$ cat config.mk
export PLATFORM = asap7
export DESIGN_NAME = program_loader
export DESIGN_NICKNAME = d
export VERILOG_FILES = /design/src/rtl/program_loader.sv
export SDC_FILE = /design/constraint.sdc
export NUM_CORES = 1
export LEC_CHECK = 0
export BUFFER_PORTS_ARGS = -buffer_cell BUFx4_ASAP7_75t_R
export CAP_MARGIN = 30
export CORE_ASPECT_RATIO = 1.5
export CORE_MARGIN = 1
export CORE_UTILIZATION = 35
export CORNER = BC
export DETAILED_ROUTE_END_ITERATION = 10
export RECOVER_POWER = 100
export SYNTH_ARGS = -nofsm -noshare
export SYNTH_HDL_FRONTEND = slang
export SYNTH_SLANG_ARGS = --single-unit
$ cat constraint.sdc
# times in ps, capacitances in fF
create_clock -name clk -period 410 [get_ports clk]
set_input_delay 41 -clock clk [delete_from_list [all_inputs] [get_ports clk]]
set_output_delay 41 -clock clk [all_outputs]
set_load 0.5 [all_outputs]
$ cat src/rtl/program_loader.sv
// Byte-stream program loader: assembles big-endian words from a valid/ready byte stream
// and writes them to consecutive instruction memory addresses starting at 0.
module program_loader #(
    parameter int unsigned DATA_LENGTH = 32,
    parameter int unsigned MEM_LENGHT  = 32,
    localparam int unsigned AW         = $clog2(MEM_LENGHT)
) (
    input  logic                   clk,
    input  logic                   rst_n,
    input  logic                   start,
    input  logic [AW:0]            num_words,
    input  logic                   abort,
    input  logic [7:0]             byte_in,
    input  logic                   byte_valid,
    output logic                   byte_ready,
    output logic                   wr_en,
    output logic [AW-1:0]          wr_addr,
    output logic [DATA_LENGTH-1:0] wr_data,
    output logic                   busy,
    output logic                   done,
    output logic [AW:0]            word_count
);

    localparam int unsigned BYTES = DATA_LENGTH / 8;
    localparam int unsigned BW    = (BYTES > 1) ? $clog2(BYTES) : 1;
    localparam logic [AW:0] MemW  = (AW + 1)'(MEM_LENGHT);

    typedef enum logic [1:0] {StIdle, StLoad, StWrite, StDone} state_e;

    state_e                 state_q, state_d;
    logic [BW-1:0]          byte_cnt_q, byte_cnt_d;
    logic [DATA_LENGTH-1:0] shift_q, shift_d;
    logic [AW:0]            target_q, target_d;
    logic [AW:0]            word_count_q, word_count_d;
    logic [AW-1:0]          wr_addr_q, wr_addr_d;
    logic [AW:0]            target_new;

    always_ff @(posedge clk or negedge rst_n) begin
        if (!rst_n) begin
            state_q      <= StIdle;
            byte_cnt_q   <= '0;
            shift_q      <= '0;
            target_q     <= '0;
            word_count_q <= '0;
            wr_addr_q    <= '0;
        end else begin
            state_q      <= state_d;
            byte_cnt_q   <= byte_cnt_d;
            shift_q      <= shift_d;
            target_q     <= target_d;
            word_count_q <= word_count_d;
            wr_addr_q    <= wr_addr_d;
        end
    end

    // Clamping the target keeps wr_addr inside the memory without any wrap logic.
    assign target_new = (num_words > MemW) ? MemW : num_words;

    always_comb begin
        state_d      = state_q;
        byte_cnt_d   = byte_cnt_q;
        shift_d      = shift_q;
        target_d     = target_q;
        word_count_d = word_count_q;
        wr_addr_d    = wr_addr_q;
        unique case (state_q)
            StIdle, StDone: begin
                if (start) begin
                    target_d     = target_new;
                    word_count_d = '0;
                    wr_addr_d    = '0;
                    byte_cnt_d   = '0;
                    state_d      = (target_new == '0) ? StDone : StLoad;
                end
            end
            StLoad: begin
                if (abort) begin
                    byte_cnt_d = '0;
                    state_d    = StIdle;
                end else if (byte_valid) begin
                    shift_d = (shift_q << 8) | DATA_LENGTH'(byte_in);
                    if (byte_cnt_q == BW'(BYTES - 1)) begin
                        byte_cnt_d = '0;
                        state_d    = StWrite;
                    end else begin
                        byte_cnt_d = byte_cnt_q + 1'b1;
                    end
                end
            end
            StWrite: begin
                // The write strobe of an aborted WRITE still fires, but it is not counted.
                if (abort) begin
                    state_d = StIdle;
                end else begin
                    word_count_d = word_count_q + 1'b1;
                    if (word_count_q + 1'b1 == target_q) begin
                        state_d = StDone;
                    end else begin
                        wr_addr_d = wr_addr_q + 1'b1;
                        state_d   = StLoad;
                    end
                end
            end
            default: state_d = StIdle;
        endcase
    end

    always_comb begin
        byte_ready = (state_q == StLoad);
        wr_en      = (state_q == StWrite);
        busy       = (state_q == StLoad) || (state_q == StWrite);
        done       = (state_q == StDone);
        wr_addr    = wr_addr_q;
        wr_data    = shift_q;
        word_count = word_count_q;
    end

endmodule

# After elaboration in Yosys (flattened, before gate mapping)
# Cells that the tools add are included.
[classes] addsub=3 n_lt_le_gt_ge=1 n_eq_ne=10 mux=21 bitwise=2 reduce_logical=12
[ops] cell="32-bit by 8-bit bitwise OR with 32-bit output" n=1
[ops] cell="2-bit two-way mux" n=11
[ops] cell="6-bit two-way mux" n=3
[ops] cell="5-bit two-way mux" n=3
[ops] cell="6-bit case mux with 2 select lines" n=1
[ops] cell="3-bit AND reduction" n=4
[ops] cell="5-bit case mux with 2 select lines" n=1
[ops] cell="6-bit by 1-bit adder with 6-bit output, second input constant" n=1
[ops] cell="2-bit == test, second input constant" n=3
[ops] cell="6-bit == test" n=1
[ops] cell="6-bit > comparator, second input constant" n=1
[ops] cell="6-bit logical NOT" n=1
[ops] cell="2-bit != test, second input constant" n=3
[ops] cell="2-bit case mux with 3 select lines" n=1
[ops] cell="5-bit by 1-bit adder with 5-bit output, second input constant" n=1
[ops] cell="2-bit case mux with 2 select lines" n=1
[ops] cell="4-bit AND reduction" n=1
[ops] cell="2-bit nonzero test" n=2
[ops] cell="3-bit by 2-bit != test with 1-bit output, second input constant" n=1
[ops] cell="3-bit != test, second input constant" n=1
[ops] cell="2-bit by 1-bit adder with 2-bit output, second input constant" n=1
[ops] cell="2-bit by 1-bit == test with 1-bit output, second input constant" n=1
[ops] cell="2-bit logical NOT" n=1
[ops] cell="2-bit AND reduction" n=1
[ops] cell="other kinds (3)" n=3
[totals] regBits=53 inputBits=19 out_inout_bits=47 word_cells=55

# Longest topological paths before layout
# Gate-level depths: netlist (run 1).
[depth] word_depth=6 ltp_mapped=8 ltp_nobuf=6

# Worst setup path after synthesis (run 1)
# No wires, ideal clock.
[synth_timing] path_kind="register to register" from="register word_count_q[1], in the netlist word_count[1]" to="register state_q[1]" setup_ps=14.6 arrival_ps=200.7 t_required_ps=395.4 slack_ps=194.7 stages_incl_launch_ff=8 path_buffers=1 period_less_slack_ps=215.3 path_cell_list="DFFASRHQNx1 -> OR4x2 -> OR2x6 -> XNOR2x1 -> AND4x2 -> BUFx6f -> AND3x1 -> OR3x1"
[synth_via] elab_chain_len=5
[synth_rtl] item="start, declared" line="34" source="logic [AW:0] word_count_q, word_count_d;"
[synth_rtl] item="start signal, assigned" line="51" source="word_count_q <= word_count_d;"
[synth_rtl] item="6-bit by 1-bit adder with 6-bit output" line="96" source="if (word_count_q + 1'b1 == target_q) begin"
[synth_rtl] item="6-bit == test" line="96"
[synth_rtl] item="2-bit two-way mux" line="96"
[synth_rtl] item="2-bit two-way mux" line="92" source="if (abort) begin"
[synth_rtl] item="2-bit case mux with 3 select lines" line="66" source="unique case (state_q)"
[synth_rtl] item="end signal, assigned" line="40" source="state_q <= StIdle;"
[synth_rtl] item="end signal, assigned" line="47" source="state_q <= state_d;"
[synth_rtl] item="end, declared" line="30" source="state_e state_q, state_d;"
# Every way passes these cells.
# A chain may end at the register's enable or synchronous reset.

# Final worst setup path (run 1)
[layout_timing] from="register state_q[0]" to="register shift_q[12], in the netlist wr_data[12]"
[layout_via] elab_chain_len=2
[layout_rtl] item="2-bit by 1-bit == test with 1-bit output" line="66"
[layout_rtl] item="3-bit AND reduction (no source line)"
[layout_rtl] item="end signal, assigned" line="49" source="shift_q <= shift_d;"
[layout_rtl] item="end, declared" line="32" source="logic [DATA_LENGTH-1:0] shift_q, shift_d;"
# Every way passes these cells.

==> results of run 1 <==
==> cell families (layout without fill, tap and decap cells) <==
kind of cell / after synthesis / count (layout)
buffers and inverters: 68 / 129
AO/OA/AOI/OAI: 69 / 69
AND/OR/NAND/NOR: 81 / 81
flip-flops: 53 / 53
XOR/XNOR: 10 / 10
other: 1 / 53
==> routing by layer <==
| metal | wire [microns] | part of all wire |
|---|---|---|
| M7 | 0 | 0 |
| M3 | 387 | 0.50 |
| M5 | 32 | 0.041 |
| M2 | 285 | 0.37 |
| M4 | 72 | 0.093 |
| M6 | 0 | 0 |
==> cell usage in the layout (no fill, tap or decap), types with 2 or more instances in the layout <==
cell,synthesis,routed
AND3x1,15,15
XOR2x2,2,2
AO21x1,18,18
TIEHIx1,1,53
BUFx4,0,69
OA21x2,29,29
OA211x2,5,5
XNOR2x2,7,7
AND2x2,7,8
DFFASRHQNx1,53,53
OR3x1,10,10
OR4x1,3,4
NOR2x1,7,7
NAND2x1,30,30
BUFx12,0,2
OAI21x1,13,13
AO32x1,3,3
INVx1,54,56
==> synthesized netlist by cell type <==
cell	instances
INVx1	54
DFFASRHQNx1	53
NAND2x1	30
OA21x2	29
AO21x1	18
AND3x1	15
OAI21x1	13
OR3x1	10
BUFx2	8
AND2x2	7
NOR2x1	7
XNOR2x2	7
OA211x2	5
AO32x1	3
BUFx6f	3
OR4x1	3
INVx2	2
XOR2x2	2
AND2x4	1
AND4x2	1
AND5x1	1
AOI22x1	1
BUFx3	1
NOR3x1	1
OR2x2	1
OR2x6	1
OR3x2	1
OR4x2	1
OR5x1	1
TIEHIx1	1
XNOR2x1	1
==> power groups by stage <==
stage	combinational, W	clock, W	sequential, W
floorplan	0.000313	0	0.000361
global placement	0.000455	0	0.000376
detailed placement	0.000458	0	0.000376
CTS	0.000460	0.000130	0.000370
global route	0.000475	0.000134	0.000376
finish	0.000450	0.000127	0.000369
==> per-stage QoR <==
stage	area [sq um]	util
5_1_grt	51.41	0.4563
3_5_place_dp	50.55	0.4486
6_report	51.41	0.4563
2_1_floorplan	42.22	-
3_3_place_gp	50.55	0.4486
4_1_cts	51.61	0.4581
==> sequential cells by signal (all words and copies together), names as in the netlist <==
register,cells
wr_data,32
target_q,6
state_q,2
wr_addr,5
byte_cnt_q,2
word_count,6
==> final cells by class <==
class,count,area share
clock buffer,7,0.01900
tie,53,0.04509
timing repair buffer,65,0.1285
inverter,56,0.04765
sequential,53,0.3908
multi-input combinational,160,0.3128
tap,96,0.05445
clock inverter,1,0.001702
==> worst max path at each step <==
stage          depth (start not counted)  slack [ps]          end          start
3_5_place_dp                           4         144  wr_data[28]     state_q[0]
3_3_place_gp                           4         150  wr_data[29]     state_q[0]
2_1_floorplan                          7         195   state_q[1]  word_count[1]
5_1_grt                                4         120  wr_data[29]     state_q[0]
6_report                               4         132  wr_data[12]     state_q[0]
4_1_cts                                4         142  wr_data[21]     state_q[0]
==> flow_summary.toml, run 1 <==
[outcome]
status = "finished, final reports clean"

[sta]
worstMarginPinSlew_ps = 184.8
slew_viol_final = 0
tns_ps = 0
finalWorstSetupSlack_ps = 132.5
max_freq_mhz = 3604
timing.final.hold_violations = 0
finalCritPeriodShare = 0.6768
skew_ps = 3.576
setup_violations = 0
rsz0062_at_grt = "no"
slew_headroom = 0.4225
whs_ps = 16.42
min_period_ps = 277.5

[synth]
ys_seq_elements = 53
synth-simple-area-share = 0.1872
synth_comb_area_leader = "simple AND/OR/NAND/NOR gates"
synthTopCellsByArea = "DFFASRHQNx1 (50%), OA21x2 (7.4%), NAND2x1 (6.6%)"
syn_area_sq_um = 39.95
synthAdderAreaFrac = 0
synth_compound_area_frac = 0.1785
yosys.area.top_type = "DFFASRHQNx1"
synth-xor-area-share = 0.04051
synth_cell_types = 31
ys_warn_count = 1
netlist_instances = 282
synth_top_area_share = 0.5029
postSynthAreaPerCell_sq_um = 0.1417
synth_seq_area_share = 0.5029

[pwr]
p_clk_frac = 0.134
swShare = 0.3289
power.switching_w = 0.0003114
leakage_nw = 25.60
p_seq_frac = 0.390
internal_power_w = 0.0006353
power_density_nw_per_um2 = 18420
comb_power_share = 0.476
total_power_w = 0.0009468
peakVddDrop_v = 0.003816

[route]
antenna_left = 0
routedWlPerCell_microns = 1.585
via_per_inst = 5.611
dr_total_vias = 2755
finalWirelength_microns = 778
drt_iter0_drc = 92
drtPass1Iterations = 2
remaining_drc_errors = 0

[hold_path]
worstHoldStart = "num_words[5]"
hold_path_class = "in -> reg"
hold_depth = 2
min_to = "target_q[5]"

[grt]
track_usage = 0.06147
busiest_layer = "M2"
m2_usage = 0.1288
first_global_vias = 2553
grt_util_m3 = 0.1244
globalRoute.totalOverflow = 0
grt_max_degree = 54
grt.m4_usage = 0.02690
grt_pass1_wl_microns = 1268

[worst_setup_path]
end_kind = "flop"
cpPeakStageDelay_ps = 85
crit_slowest_cell = "AND2x2"
worstSetupStartpointType = "flop"
r2r-start = "state_q[0]"
cp_num_buf_inv = 1
worstPathRequired_ps = 441
reg2reg_to = "wr_data[12]"
path_class = "reg -> reg"
r2r_slack_ps = 132
cp_cell_sequence = "INVx1, AND3x1, AND2x2, OA21x2"
r2r_cells = 4
crit_fanout = 49
cp_top_family = "simple AND/OR/NAND/NOR gates"
arrival_ps = 309

[die]
num_rows = 48
dieHeight_microns = 15.09
core_area_sq_um = 112.7
ios = 66
dieArea_sq_um = 161.8
initial_core_util = 0.3546
die_w_microns = 10.72

[flow_run]
cap_violations = 0

[placement]
place_congestion = 0.5270
port-buffer-count = 65
pre_cts_slack_ps = 144.3
dp_cells = 483
hpwlAfterDp_microns = 595.7

[clocking]
cts_setup_buffers = 0
cts_root_buf = "BUFx4"
cts_resized = 0
cts_htree_levels = 2
holdBufCountCts = 0
cts.sinks = 53
clock_latency_ps = 45
cts_tree = "done"
clock_path_buffers = 2
path_clk_slew_ps = 23
numCtsBuffers = 5

[final_layout]
multi_input_area_sq_um = 16.08
fillers = 627
drive_gt1_frac = 0.3215
area_growth_pct = 28.69
instances_no_fill = 491
seq_area_sq_um = 20.09
antennaDiodeCount = 0
nets = 413
No activity file was read; power rests on OpenSTA's default activity.
==> run 2, diff against run 1 <==
Settings changed: ABC_AREA from default to 1.
Clock period 410 ps to 225 ps, I/O delays scaled along.
==> run 2 against run 1 <==
Against the previous run: via count increased by 13%; die area grew 7.9%; routed wire length increased by 16%; largest power group unchanged.
==> flow_summary.toml, run 2 <==
[synth]
synth_cell_types = 33
synthTopCellsByArea = "DFFASRHQNx1 (46%), AND3x1 (7.4%), AO21x1 (7.0%)"
ys_warn_count = 1
synthFlopType = "DFFASRHQNx1"
synth_seq_area_share = 0.4593
netlist_instances = 314
syn_area_sq_um = 43.74
synth_top_area_share = 0.4593
async_reset_ff_frac = 1.000
postSynthAreaPerCell_sq_um = 0.1393
synth_commonest_cells = "INVx1 (55), DFFASRHQNx1 (53), AND3x1 (37), AO21x1 (35), NAND2x1 (29)"
ys_seq_elements = 53
yosys.area.top_type = "DFFASRHQNx1"
yosysMostFrequentCell = "INVx1"

[route]
routedWlPerCell_microns = 1.659
m2_length_microns = 320
via_per_inst = 5.740
finalWirelength_microns = 901
drtPass1Iterations = 4
dr_total_vias = 3117
drt_iter0_drc = 40
routed-wl-m4_microns = 81
remaining_drc_errors = 0
antenna_left = 0
dr_wl_m3_microns = 470

[final_layout]
mostFrequentLayoutCells = "BUFx4 (69), INVx1 (55), DFFASRHQNx1 (53), TIEHIx1 (53), AND3x1 (37)"
drive_gt1_frac = 0.2889
layout_commonest_cell = "BUFx4"
multi_input_area_sq_um = 19.38
fillers = 621
area_growth_pct = 29.73
utilization = 0.4633
antennaDiodeCount = 0
nets = 461
largest_reg_flops = 32
seq_area_sq_um = 20.09

[worst_setup_path]
end_kind = "flop"
worstSetupStartpointType = "flop"
arrival_ps = 250
worstPathRequired_ps = 258
path_class = "reg -> reg"
crit_fanout = 9

[sta]
setup_violations = 0
finalCritPeriodShare = 0.9632
timing.final.hold_violations = 0
worstMarginPinSlew_ps = 176.3
tns_ps = 0
min_period_ps = 216.7
slew_viol_final = 0
rsz0062_at_grt = "no"
skew_ps = 2.902
slew_headroom = 0.4491
max_freq_mhz = 4614

[die]
dieArea_sq_um = 174.6
core_area_sq_um = 122.5
die_w_microns = 11.13
num_rows = 50
ios = 66
initial_core_util = 0.3571
dieHeight_microns = 15.69

[clocking]
cts_tree = "done"
cts_htree_levels = 2
numCtsBuffers = 5
cts.sinks = 53
clock_latency_ps = 44
path_clk_slew_ps = 23
cts_resized = 0
clock_path_buffers = 2
cts_root_buf = "BUFx4"

[placement]
port-buffer-count = 65
hpwlAfterDp_microns = 677.1
place_congestion = 0.5338

[flow_run]
cap_violations = 0

[grt]
grt_pass1_wl_microns = 1455
track_usage = 0.06479
grt_max_degree = 54
globalRoute.totalOverflow = 0
first_global_vias = 2990

[hold_path]
hold_path_class = "in -> reg"

[pwr]
leakage_nw = 28.00
power_density_nw_per_um2 = 28150
peakVddDrop_v = 0.007801

[outcome]
status = "finished, final reports clean"
==> run 2: cell count changes after synthesis, moves of 8 or more <==
| cell | delta |
|---|---|
| NAND3x1 | +8 |
| AO21x1 | +17 |
| OR3x1 | -10 |
| NOR2x1 | +8 |
| AND3x1 | +22 |
| OA21x2 | -26 |
==> run 2: cell families (layout without fill, tap and decap cells) <==
group	Yosys count	in the layout	synth area share
simple gates	108	108	0.2547
other cells	1	53	0.001000
compound gates	66	66	0.1547
xor+xnor	9	9	0.03367
flops	53	53	0.4593
buf+inv	77	154	0.09667
==> run 2: path summary, 6_finish.rpt <==
kind                       slack (ps)            end  cells after the start           from
max in group asynchronous         168     state_q[0]                      2          rst_n
max reg2reg                         8     wr_addr[3]                      8     state_q[1]
max                                 8     wr_addr[3]                      8     state_q[1]
min in group asynchronous          22     wr_data[5]                      2          rst_n
min                                 3     wr_data[7]                      3     byte_in[7]
min reg2reg                        38  byte_cnt_q[1]                      1  byte_cnt_q[1]
==> run 2: worst max-delay path, stage by stage (launching register included) <==
cell and delay (ps):
DFFASRHQNx1 59, NOR2x2 30, INVx6 13, NAND2x2 13, NOR2x2 15, NOR2x2 20
AOI21x1 31, NAND2x1 11, NAND2x1 9
==> run 2: cell type report <==
class                           instances  share of cell area
Clock buffer                            7             0.01439
Clock inverter                          1            0.001799
Inverter                               64             0.05396
Multi-Input combinational cell        183              0.3415
Sequential cell                        53              0.3541
Tap cell                              100             0.05139
Tie cell                               53             0.04085
Timing Repair Buffer                   82              0.1421
==> run 2: timing repair <==
| action | CTS | global route |
|---|---|---|
| hold buffers | 5 | 0 |
| endpoints found under the hold margin | 47 | 0 |
| setup buffers | 0 | 3 |
| endpoints found under the setup margin | 0 | 5 |
==> run 2: stage by stage <==
stage          area (sq um)  power (W)  worst slack (ps)  hold WS (ps)  instances
2_1_floorplan         46.01   0.001130             21.12         5.597        366
3_3_place_gp          55.24   0.001393             9.778         37.57        527
3_5_place_dp          55.24   0.001399             6.734         38.27        527
4_1_cts               56.53   0.001609             3.559         2.172        540
5_1_grt               56.75   0.001663            0.5822         1.481        543
6_report              56.75   0.001597             8.274         2.996        543
==> run 2: routing by layer <==
| layer | share of wire | global-route usage |
|---|---|---|
| M5 | 0.030 | 0.01740 |
| M2 | 0.36 | 0.1328 |
| M4 | 0.090 | 0.02573 |
| M3 | 0.52 | 0.1384 |
| M7 | 0 | 0 |
| M6 | 0 | 0 |
==> run 2: power by group <==
part / leakage, nW / internal (W) / total (W) / switching [W]
Sequential: 5.73 / 0.000465 / 0.000535 / 0.0000701
Clock: 0.734 / 0.0000932 / 0.000212 / 0.000119
Combinational: 21.5 / 0.000407 / 0.000850 / 0.000443
Total: 28.0 / 0.000965 / 0.00160 / 0.000632
